### src/rtl/wb_pkg.sv
// Shared Wishbone definitions for the bus-master family.
package wb_pkg;

  typedef enum logic [0:0] {
    WB_IDLE = 1'b0,
    WB_REQ  = 1'b1
  } wb_master_state_t;

  localparam int WB_BYTE_BITS = 8;

  // Byte-lane select width for a given data bus width.
  function automatic int wb_sel_width(input int data_width);
    return (data_width < WB_BYTE_BITS) ? 1 : data_width / WB_BYTE_BITS;
  endfunction

endpackage

### src/rtl/wb_master_nop.sv
// Wishbone B4 classic master issuing endless no-op read cycles separated by an idle gap,
// with optional ack timeout and wrap-around completion / timeout statistics.
module wb_master_nop
  import wb_pkg::*;
#(
  parameter int ADDR_WIDTH  = 32,
  parameter int DATA_WIDTH  = 32,
  parameter int IDLE_CYCLES = 1,
  parameter int ACK_TIMEOUT = 0,
  parameter int CNT_WIDTH   = 16
) (
  input  logic                                clk_i,
  input  logic                                rst_i,
  output logic                                cyc_o,
  output logic                                stb_o,
  input  logic                                ack_i,
  output logic [ADDR_WIDTH-1:0]               adr_o,
  output logic [DATA_WIDTH-1:0]               dat_o,
  output logic [wb_sel_width(DATA_WIDTH)-1:0] sel_o,
  output logic                                we_o,
  output logic [CNT_WIDTH-1:0]                done_cnt_o,
  output logic [CNT_WIDTH-1:0]                timeout_cnt_o
);

  localparam int IDLE_EFF = (IDLE_CYCLES < 1) ? 1 : IDLE_CYCLES;
  localparam int GAP_W    = $clog2(IDLE_EFF + 1);
  localparam int WAIT_W   = (ACK_TIMEOUT > 1) ? $clog2(ACK_TIMEOUT) : 1;

  localparam logic [GAP_W-1:0]     GAP_RELOAD = GAP_W'(IDLE_EFF);
  localparam logic [GAP_W-1:0]     GAP_ONE    = GAP_W'(1);
  localparam logic [WAIT_W-1:0]    WAIT_ONE   = WAIT_W'(1);
  localparam logic [WAIT_W-1:0]    WAIT_LAST  = WAIT_W'((ACK_TIMEOUT > 0) ? ACK_TIMEOUT - 1 : 0);
  localparam logic [CNT_WIDTH-1:0] CNT_ONE    = CNT_WIDTH'(1);
  localparam bit                   TIMEOUT_EN = (ACK_TIMEOUT > 0);

  wb_master_state_t     state_q = WB_IDLE;
  wb_master_state_t     state_d;
  logic [GAP_W-1:0]     gap_q   = GAP_RELOAD;
  logic [GAP_W-1:0]     gap_d;
  logic [WAIT_W-1:0]    wait_q  = '0;
  logic [WAIT_W-1:0]    wait_d;
  logic [CNT_WIDTH-1:0] done_q  = '0;
  logic [CNT_WIDTH-1:0] done_d;
  logic [CNT_WIDTH-1:0] tmo_q   = '0;
  logic [CNT_WIDTH-1:0] tmo_d;

  always_comb begin
    state_d = state_q;
    gap_d   = gap_q;
    wait_d  = wait_q;
    done_d  = done_q;
    tmo_d   = tmo_q;
    case (state_q)
      WB_IDLE: begin
        wait_d = '0;
        // A gap counter at or below one means this edge ends the idle gap.
        if (gap_q <= GAP_ONE) begin
          gap_d   = '0;
          state_d = WB_REQ;
        end else begin
          gap_d = gap_q - GAP_ONE;
        end
      end
      WB_REQ: begin
        if (ack_i) begin
          state_d = WB_IDLE;
          gap_d   = GAP_RELOAD;
          wait_d  = '0;
          done_d  = done_q + CNT_ONE;
        end else if (TIMEOUT_EN && (wait_q == WAIT_LAST)) begin
          state_d = WB_IDLE;
          gap_d   = GAP_RELOAD;
          wait_d  = '0;
          tmo_d   = tmo_q + CNT_ONE;
        end else if (TIMEOUT_EN) begin
          wait_d = wait_q + WAIT_ONE;
        end else begin
          wait_d = wait_q;
        end
      end
      default: begin
        state_d = WB_IDLE;
        gap_d   = GAP_RELOAD;
        wait_d  = '0;
      end
    endcase
  end

  always_ff @(posedge clk_i) begin
    if (rst_i) begin
      state_q <= WB_IDLE;
      gap_q   <= GAP_RELOAD;
      wait_q  <= '0;
      done_q  <= '0;
      tmo_q   <= '0;
    end else begin
      state_q <= state_d;
      gap_q   <= gap_d;
      wait_q  <= wait_d;
      done_q  <= done_d;
      tmo_q   <= tmo_d;
    end
  end

  // Bus strobes come straight from the state flop, so ack_i never reaches them combinationally.
  assign cyc_o         = (state_q == WB_REQ);
  assign stb_o         = (state_q == WB_REQ);
  assign adr_o         = '0;
  assign dat_o         = '0;
  assign sel_o         = '0;
  assign we_o          = 1'b0;
  assign done_cnt_o    = done_q;
  assign timeout_cnt_o = tmo_q;

endmodule

### config.mk
export PLATFORM = asap7
export DESIGN_NAME = wb_master_nop
export DESIGN_NICKNAME = d
export VERILOG_FILES = /design/src/rtl/wb_pkg.sv /design/src/rtl/wb_master_nop.sv
export SDC_FILE = /design/constraint.sdc
export NUM_CORES = 1
export LEC_CHECK = 0
export BUFFER_PORTS_ARGS = -buffer_cell BUFx2_ASAP7_75t_R
export CORE_AREA = 1.2 1.2 8 8.2
export CORNER = BC
export DETAILED_ROUTE_END_ITERATION = 16
export DIE_AREA = 0 0 9.2 9.4
export PLACE_DENSITY_LB_ADDON = 0.1
export SYNTH_ARGS = -nofsm -noshare
export SYNTH_HDL_FRONTEND = slang
export SYNTH_SLANG_ARGS = --single-unit
### constraint.sdc
# times in ps, capacitances in fF
create_clock -name clk_i -period 250 [get_ports clk_i]
set_clock_uncertainty 10 [all_clocks]
set_input_delay 75 -clock clk_i [delete_from_list [all_inputs] [get_ports clk_i]]
set_output_delay 75 -clock clk_i [all_outputs]
set_load 1 [all_outputs]
==> results of run 1 <==
==> synthesized netlist by cell type (2+ instances only) <==
cell type,n,share of area
AND2x2,2,0.0091
AND3x1,7,0.032
AND4x1,2,0.011
AND5x1,2,0.012
AO21x1,6,0.027
BUFx2,90,0.34
DFFHQNx1,17,0.26
INVx1,20,0.046
NOR2x1,5,0.023
OA211x2,4,0.024
OA21x2,4,0.021
OAI21x1,5,0.030
OR2x2,4,0.018
OR3x1,4,0.018
OR4x1,5,0.027
OR5x1,4,0.024
XNOR2x2,2,0.017
==> worst min path at each step <==
stage,startpoint,end,slack [ps]
after global placement,done_cnt_o[11]$_SDFFE_PP0P_,done_cnt_o[11]$_SDFFE_PP0P_,39
after global routing,done_cnt_o[11]$_SDFFE_PP0P_,done_cnt_o[11]$_SDFFE_PP0P_,43
final,done_cnt_o[11]$_SDFFE_PP0P_,done_cnt_o[11]$_SDFFE_PP0P_,40
after detailed placement,cyc_o$_SDFF_PP0_,cyc_o$_SDFF_PP0_,40
after CTS,cyc_o$_SDFF_PP0_,cyc_o$_SDFF_PP0_,41
after floorplan,cyc_o$_SDFF_PP0_,cyc_o$_SDFF_PP0_,38
==> stage by stage <==
stage                     hold WS [ps]  area [um2]  power (mW)
after CTS                         40.7        19.5       0.178
after floorplan                   37.7        22.8       0.153
after detailed placement          40.1        19.2       0.128
final                             40.1        19.5       0.179
after global placement            39.5        19.2       0.128
after global routing              42.8        19.5       0.186
==> where the power goes <==
| part | switching, mW | internal [mW] |
|---|---|---|
| Clock | 0.0319 | 0.0214 |
| Combinational | 0.0169 | 0.00444 |
| Sequential | 0.00114 | 0.103 |
| Total | 0.0499 | 0.129 |
==> state kept, by name, indices dropped and copies added, names as in the netlist <==
signal and flops:
cyc_o 1, done_cnt_o 16
==> kinds of logic after synthesis <==
kind of cell | count (synthesis)
compound gates | 22
buf+inv | 111
other cells | 1
flops | 17
xor+xnor | 2
simple gates | 38
==> critical path: stages, from the launching register on <==
cell and delay (ps):
DFFHQNx1 60, INVx1 21, BUFx2 18
==> cells in the final DEF (no fill, tap or decap) <==
cell and n:
AND3x2 1, OA31x2 1, TIELOx1 85, INVx1 20, DFFHQNx1 17, AO21x1 6, AND3x1 7, OA21x2 4
OR4x1 5, OR5x1 4, AO31x2 1, OR2x2 4, OR3x1 4, AOI21x1 1, XNOR2x2 2, BUFx3 2
BUFx2 24, NOR2x1 5, OR3x2 1, OA211x2 4, OAI21x1 5, AND4x1 2, AND5x1 2, NOR3x1 1
AND2x2 2
==> routing by layer <==
metal / up-vias / part of all wire
M7: - / 0
M6: 0 / 0
M5: 0 / 0.097
M4: 55 / 0.14
M3: 140 / 0.38
M2: 570 / 0.38
M1: 487 / -
==> final cells by class <==
class	instances	share of cell area
Timing Repair Buffer	22	0.0837
Multi-Input combinational cell	62	0.337
Clock buffer	4	0.0149
Tie cell	85	0.191
Tap cell	50	0.0747
Inverter	20	0.0448
Sequential cell	17	0.254
==> impl_results.md, run 1 <==
- Status: completed
- Largest net degree at the start of global routing: 16
- Max Clk Rate: 4620 MHz
- Number of remaining DRC errors: 0
- Clock tree buffer depth: 2
- Worst skew pair latency: 33 ps
- Worst r2r path cells: 4
- Maximum fanout along the worst path: 9
- Worst-path clk slew: ~21 ps
- Fin cells: 260
- RSZ-0062 raised after global routing: no
- Dpl hpwl: 331 um
- Nets: between 200 and 250
- Sequential standard cell area: 4.96 um2
- Vias: between 1,000 and 1,500
- Io pins: 106
- Setup_tns: 0 ps
- First DRT Iteration DRCs: 21
- Die height: 9.40 um
- Leakage power: between 9 and 10 nW
- Crit start category: flop
- Post-synthesis sequential area ratio: 0.259
- Max-cap violations: 0
- Starting Density: 0.420
- Area Overhead vs Synth: 1.83%
- Diodes inserted: 0
- Worst Setup SP: done_cnt_o[8]$_SDFFE_PP0P_
- # rows: 25
- RePlAce Congestion: 0.494
- Syn. warnings: 1
- Routed wire per std cell: 1.47 um
- Post-Syn Area: 19.2 um2
- Worst vdd ir: 0.00185 V
- XOR/XNOR share of the synthesized area: 0.0167
- Area of the multi-input gates: approximately 6.6 um2
- Final critical-path share of the clock period: 0.866
- M3 wire len: 145 um
- M4 wire len: 55 um
- Clk root buf: BUFx2
- Avg Synthesized Cell Area: 0.100 um2
- Core ar.: roughly 46 um2
- RR Endpoint: done_cnt_o[12]$_SDFFE_PP0P_
- Clock sinks: 17
- GRT M2 Usage: 0.110
- Share of cells above drive strength 1: 0.219
- Number of setup buffers added after CTS: 0
- Hold Crit Class: flop to flop
- Cells after DPL: 256
- Unique cell type count in the Yosys netlist: 25
- PortBufs: 20
- M2 WL: roughly 150 um
- Final Util: 0.428
- M4 Track Usage GR: 0.0398
- CP required: approximately 170 ps
- H-tree levels: 1
- Remaining antenna violation count after routing: 0
- # fillers: 303
- Most used routing layer: M2
- Cts hold-fix bufs: 0
- GR Util M3: 0.0803
- Hold Vio Cnt, Final: 0
- Post-synthesis compound-gate area fraction: 0.133
- Pre-CTS setup slack: 18.0 ps
- Gr usage total: 0.0516
- Adder-cell share of the synthesized area: 0
- Congestion Overflow GR: 0
- Vias in the first global route: 1,230
- #FFs+latches synth: 17
- CTS tree: done
- Post-cts resize count: 0
- Fraction of the mapped netlist area in simple logic gates: 0.193
- Cells after Synth: 191
- # setup viols final: 0
- R2R Path Start: cyc_o$_SDFF_PP0_
- Type of the worst setup path: flop to output port
- Die W: 9.20 um
- Ys async rst share: 0
- Final max-slew violation count: 0
- Drt first pass iters: 2
- Worst-Margin Slew: roughly 74 ps
- R2R setup slack: about 54 ps
- Tmin final: 216 ps
- CTS buffer count: 3
- Post-Route WL: 383 um
- Synth Flop Type: DFFHQNx1
- Final worst slack: 33.6 ps
- Worst hold stages: 2
- PwrDens: roughly 9200 nW/um2
- Rel. slew slack: 0.770
- Largest family of logic cells by synthesized area: buffers and inverters
- Crit path to: done_cnt_o[8]
- First-pass GRT wire length: roughly 570 um
- Vias per inst: 4.82
- Arr. time, crit path: 131 ps
- Crit. End Element: output port
- Die Area: 86.5 um2
Note: power is estimated with default switching activity, not from simulation.
==> run 2, diff against run 1 <==
==> constraint.sdc (replaced) <==
# times in ps, capacitances in fF
create_clock -name clk_i -period 250 [get_ports clk_i]
set_clock_uncertainty 10 [all_clocks]
set_input_delay 0 -clock clk_i [delete_from_list [all_inputs] [get_ports clk_i]]
set_output_delay 0 -clock clk_i [all_outputs]
set_load 1 [all_outputs]
==> run 2 against run 1 <==
- flip-flop and latch count unchanged
- cell area up 0.97%
- worst setup slack better by 17 ps
- register-to-register slack worse by 3 ps
==> impl_results.md, run 2 (same netlist as run 1, synthesis figures left out) <==
- Worst skew pair latency: about 33 ps
- Vias per inst: 4.87
- Clock power frac: 0.297
- CTS tree: done
- Final critical-path share of the clock period: 0.796
- Number of remaining DRC errors: 0
- # setup viols final: 0
- Post-DP Area: between 15 and 20 um2
- Arr. time, crit path: 214 ps
- H-tree levels: 1
- CP required: around 270 ps
- Largest net degree at the start of global routing: 16
- Post-Route WL: 393 um
- Most common cell after layout, fill and taps aside: TIELOx1
- # fillers: 292
- Share of cells above drive strength 1: 0.230
- Dpl hpwl: 334 um
- Setup_tns: 0 ps
- RePlAce Congestion: 0.495
- Max reg flops: 16
- Net Switching: ~0.051 mW
- Crit. End Element: flop
- Gate power share: 0.126
- Die height: about 9.4 um
- PortBufs: 20
- Max Clk Rate: 5020 MHz
- Final max-slew violation count: 0
- Hold Vio Cnt, Final: 0
- Nets: 217
- Sequential power share: 0.577
- Cts hold-fix bufs: 5
- Crit start category: flop
- First-pass GRT wire length: 566 um
- Gr usage total: 0.0517
- Max-cap violations: 0
- Rel. slew slack: 0.775
- Status: completed
- PwrDens: a little over 9000 nW/um2
- Type of the worst setup path: flop to flop
- Core ar.: 45.6 um2
- Clock sinks: 17
- Die W: 9.20 um
- Vias in the first global route: approximately 1,200
- Fin area: 19.7 um2
- Pwr Total: 0.180 mW
- Post-cts resize count: 0
- Drt first pass iters: 2
- Vias: 1,281
- Diodes inserted: 0
- Maximum fanout along the worst path: 12
- Remaining antenna violation count after routing: 0
- Hold Crit Class: input pin to flop
- Int Pwr: 0.130 mW
- Routed wire per std cell: about 1.5 um
- CTS buffer count: 3
- Worst r2r path cells: 4
- Cells after DPL: 254
- Die Area: 86.5 um2
- Tmin final: 199 ps
- Starting Density: 0.420
- Sw Ratio: 0.281
- Worst-path clk slew: 22 ps
- Congestion Overflow GR: 0
- # rows: 25
- Leakage power: slightly above 9 nW
- Clk root buf: BUFx2
- Fin cells: 263
- Commonest cells after routing, fill and taps aside: TIELOx1, BUFx2, INVx1, DFFHQNx1, AND3x1
- Clock tree buffer depth: 2
- RSZ-0062 raised after global routing: no
- First DRT Iteration DRCs: 27
- Worst vdd ir: 0.00267 V
- Worst hold stages: 5
- Worst-Margin Slew: slightly above 70 ps
- Final Util: 0.432
- Number of setup buffers added after CTS: 0
- Area Overhead vs Synth: 2.82%
- Io pins: around 110
run 2: cell count changes in the layout (fill, tap and decap cells not counted), sizes merged:
cell	before	now
BUF	26	29
run 2: layout make-up:
cell class | count | area [um2] | area share
clock buffer | 4 | 0.292 | 0.0148
inverter | 20 | 0.875 | 0.0444
multi-input combinational | 62 | 6.58 | 0.334
sequential | 17 | 4.96 | 0.252
tap | 50 | 1.46 | 0.0740
tie | 85 | 3.72 | 0.189
timing repair buffer | 25 | 1.82 | 0.0925
run 2: power groups by stage:
stage          clock (mW)  combinational, mW  sequential [mW]
5_1_grt            0.0581             0.0254            0.104
2_1_floorplan           0             0.0449            0.108
3_3_place_gp            0             0.0193            0.108
3_5_place_dp            0             0.0193            0.108
4_1_cts            0.0554             0.0210            0.104
6_report           0.0536             0.0227            0.104
run 2: path summary, 6_finish.rpt:
path | slack, ps | endpoint | from
worst max-delay path | 51 | done_cnt_o[12]$_SDFFE_PP0P_ | cyc_o$_SDFF_PP0_
worst min-delay path | 2 | done_cnt_o[12]$_SDFFE_PP0P_ | rst_i
worst max register to register | 51 | done_cnt_o[12]$_SDFFE_PP0P_ | cyc_o$_SDFF_PP0_
worst min register to register | 40 | cyc_o$_SDFF_PP0_ | cyc_o$_SDFF_PP0_
run 2: metrics by stage:
stage	setup slack [ps]	hold slack (ps)
after floorplan	61.7	-5.17
after global placement	51.8	10.8
after detailed placement	50.1	12.0
after CTS	51.1	1.11
after global routing	46.3	2.43
final	51.0	1.64
run 2: per-layer routing:
metal  part of all wire  wire length [um]  global-route usage
M2                 0.36               141               0.102
M3                 0.40               156              0.0865
M4                 0.15                57              0.0412
M5                0.097                38              0.0266
M6                    0                 0                   0
M7                    0                 0                   0
run 2: critical path, stage by stage, from the launching register on:
cell and delay [ps]:
DFFHQNx1 47, OR2x2 24, OR5x1 60, OR5x1 42, OAI21x1 7
==> run 3, diff against run 2 <==
--- a/config.mk
+++ b/config.mk
@@ -6,10 +6,10 @@
 export NUM_CORES = 1
 export LEC_CHECK = 0
 export BUFFER_PORTS_ARGS = -buffer_cell BUFx2_ASAP7_75t_R
-export CORE_AREA = 1.2 1.2 8 8.2
+export CORE_AREA = 1.2 1.2 8.4 8.6
 export CORNER = BC
 export DETAILED_ROUTE_END_ITERATION = 16
-export DIE_AREA = 0 0 9.2 9.4
+export DIE_AREA = 0 0 9.6 9.8
 export PLACE_DENSITY_LB_ADDON = 0.1
 export SYNTH_ARGS = -nofsm -noshare
 export SYNTH_HDL_FRONTEND = slang
==> constraint.sdc (replaced) <==
# times in ps, capacitances in fF
create_clock -name clk_i -period 180 [get_ports clk_i]
set_clock_uncertainty 10 [all_clocks]
set_input_delay 0 -clock clk_i [delete_from_list [all_inputs] [get_ports clk_i]]
set_output_delay 0 -clock clk_i [all_outputs]
set_load 1 [all_outputs]
==> run 3 against run 2 <==
- clock-buffer cell count unchanged
- non-clock buffer count grew 14
- combinational power is 50% higher
- critical path depth did not move
- sequential power increased by 38%
- clock power rose by 45%
- register-to-register slack got worse by 43 ps
- sequential share of layout area decreased by 1.5 points
- critical path type unchanged
==> impl_results.md, run 3 (same netlist as run 1, synthesis figures left out) <==
- Status: completed
- Crit. End Element: flop
- Post-Route WL: 418 um
- Pwr Total: ~0.26 mW
- Max-cap violations: 0
- CP top delay family: simple AND/OR/NAND/NOR gates
- Arr. time, crit path: 188 ps
- Gr usage total: 0.0513
- Drt first pass iters: 2
- Share of cells above drive strength 1: 0.278
- Crit start category: flop
- Worst vdd ir: 0.00281 V
- Tmin final: 172 ps
- Diodes inserted: 0
- Vias per inst: 4.89
- Cells after DPL: 270
- M4 Track Usage GR: 0.0427
- Most used routing layer: M3
- Congestion Overflow GR: 0
- First DRT Iteration DRCs: 9
- Max reg flops: 16
- CTS tree: done
- Slowest CP cell: OR4x1
- Worst-Margin Slew: 75.9 ps
- Largest net degree at the start of global routing: 16
- PortBufs: 20
- Fin cells: 279
- Io pins: 106
- Post-cts resize count: 0
- Routed wire per std cell: approximately 1.5 um
- RePlAce Congestion: 0.492
- # fillers: 310
- Type of the worst setup path: flop to flop
- Hold Crit Class: input pin to flop
- Vias: 1,365
- CP required: 196 ps
- Most common cell after layout, fill and taps aside: TIELOx1
- Cts hold-fix bufs: 5
- GR Util M3: 0.0913
- GRT M2 Usage: 0.0826
- Rel. slew slack: 0.763
- Maximum fanout along the worst path: 7
- Leakage power: around 11 nW
- CTS buffer count: 3
- Die Area: 94.1 um2
- Post-DP Area: 20.3 um2
- Setup_tns: 0 ps
- Hold path start: rst_i
- Hold Vio Cnt, Final: 0
- Die W: 9.60 um
- Number of remaining DRC errors: 0
- Worst Setup SP: done_cnt_o[4]$_SDFFE_PP0P_
- R2R Path Start: done_cnt_o[4]$_SDFFE_PP0P_
- Nets: 231
- Starting Density: 0.383
- # setup viols final: 0
- Dpl hpwl: around 360 um
- Final critical-path share of the clock period: 0.957
- Clk root buf: BUFx2
- Clock sinks: 17
- H-tree levels: 1
- Remaining antenna violation count after routing: 0
- Critical Path, Cell by Cell: OR4x1, OR2x2, OR5x1, OAI21x1
- Final max-slew violation count: 0
- Worst-path clk slew: around 23 ps
- Fin area: 21.0 um2
- Vias in the first global route: approximately 1,400
- Worst path max stage delay: 44 ps
- Area Overhead vs Synth: 9.51%
- Die height: 9.80 um
- Max Clk Rate: around 5800 MHz
- # rows: 26
- Commonest cells after routing, fill and taps aside: TIELOx1, BUFx2, INVx1, DFFHQNx1, BUFx3
- Core ar.: 50.0 um2
- First-pass GRT wire length: between 600 and 700 um
- Bufs and invs on worst path: 0
- RSZ-0062 raised after global routing: no
- Number of setup buffers added after CTS: 0
- Clock tree buffer depth: 2
- Worst skew pair latency: 33 ps
- PwrDens: 12,200 nW/um2
[run 3: cell types whose count changed in the layout (fill, tap and decap cells not counted), sizes merged]
cell,previous run,this run
BUF,29,43
[run 3: worst paths after layout]
path | to | slack [ps] | depth (start not counted)
worst max-delay path | done_cnt_o[12]$_SDFFE_PP0P_ | 8 | 4
worst max register to register | done_cnt_o[12]$_SDFFE_PP0P_ | 8 | 4
worst min register to register | done_cnt_o[9]$_SDFFE_PP0P_ | 43 | 2
worst min-delay path | done_cnt_o[12]$_SDFFE_PP0P_ | 0.9 | 5
[run 3: metrics by stage]
step,utilization,setup WS (ps),hold slack (ps)
2_1_floorplan,-,-1.61,-5.17
5_1_grt,0.419,1.38,2.30
6_report,0.419,7.74,0.922
4_1_cts,0.419,7.38,0.725
3_3_place_gp,0.406,5.64,11.5
3_5_place_dp,0.406,5.09,11.7
[run 3: routing by layer]
metal | part of all wire | wire, um
M2 | 0.29 | 120
M4 | 0.17 | 73
M6 | 0 | 0
M7 | 0 | 0
M3 | 0.41 | 172
M5 | 0.12 | 52
[run 3: report_power, final]
group / internal (mW) / switching [mW] / total, mW
Clock: 0.0297 / 0.0478 / 0.0776
Sequential: 0.143 / 0.000871 / 0.144
Combinational: 0.00888 / 0.0251 / 0.0340
Total: 0.181 / 0.0738 / 0.255
[run 3: worst reg2reg max path: cells and delay by family, from the launching register on]
kind | cells | stage delay, ps
simple gates | 3 | 108
compound gates | 1 | 7
flops | 1 | 41
[run 3: layout make-up]
| type | count | area [um2] | share of cell area |
|---|---|---|---|
| clock buffers | 4 | 0.292 | 0.0139 |
| inverters | 20 | 0.875 | 0.0417 |
| multi-input cells | 62 | 6.58 | 0.313 |
| flip-flops and latches | 17 | 4.96 | 0.236 |
| well taps | 52 | 1.52 | 0.0723 |
| tie cells | 85 | 3.72 | 0.177 |
| repair buffers | 39 | 3.05 | 0.145 |
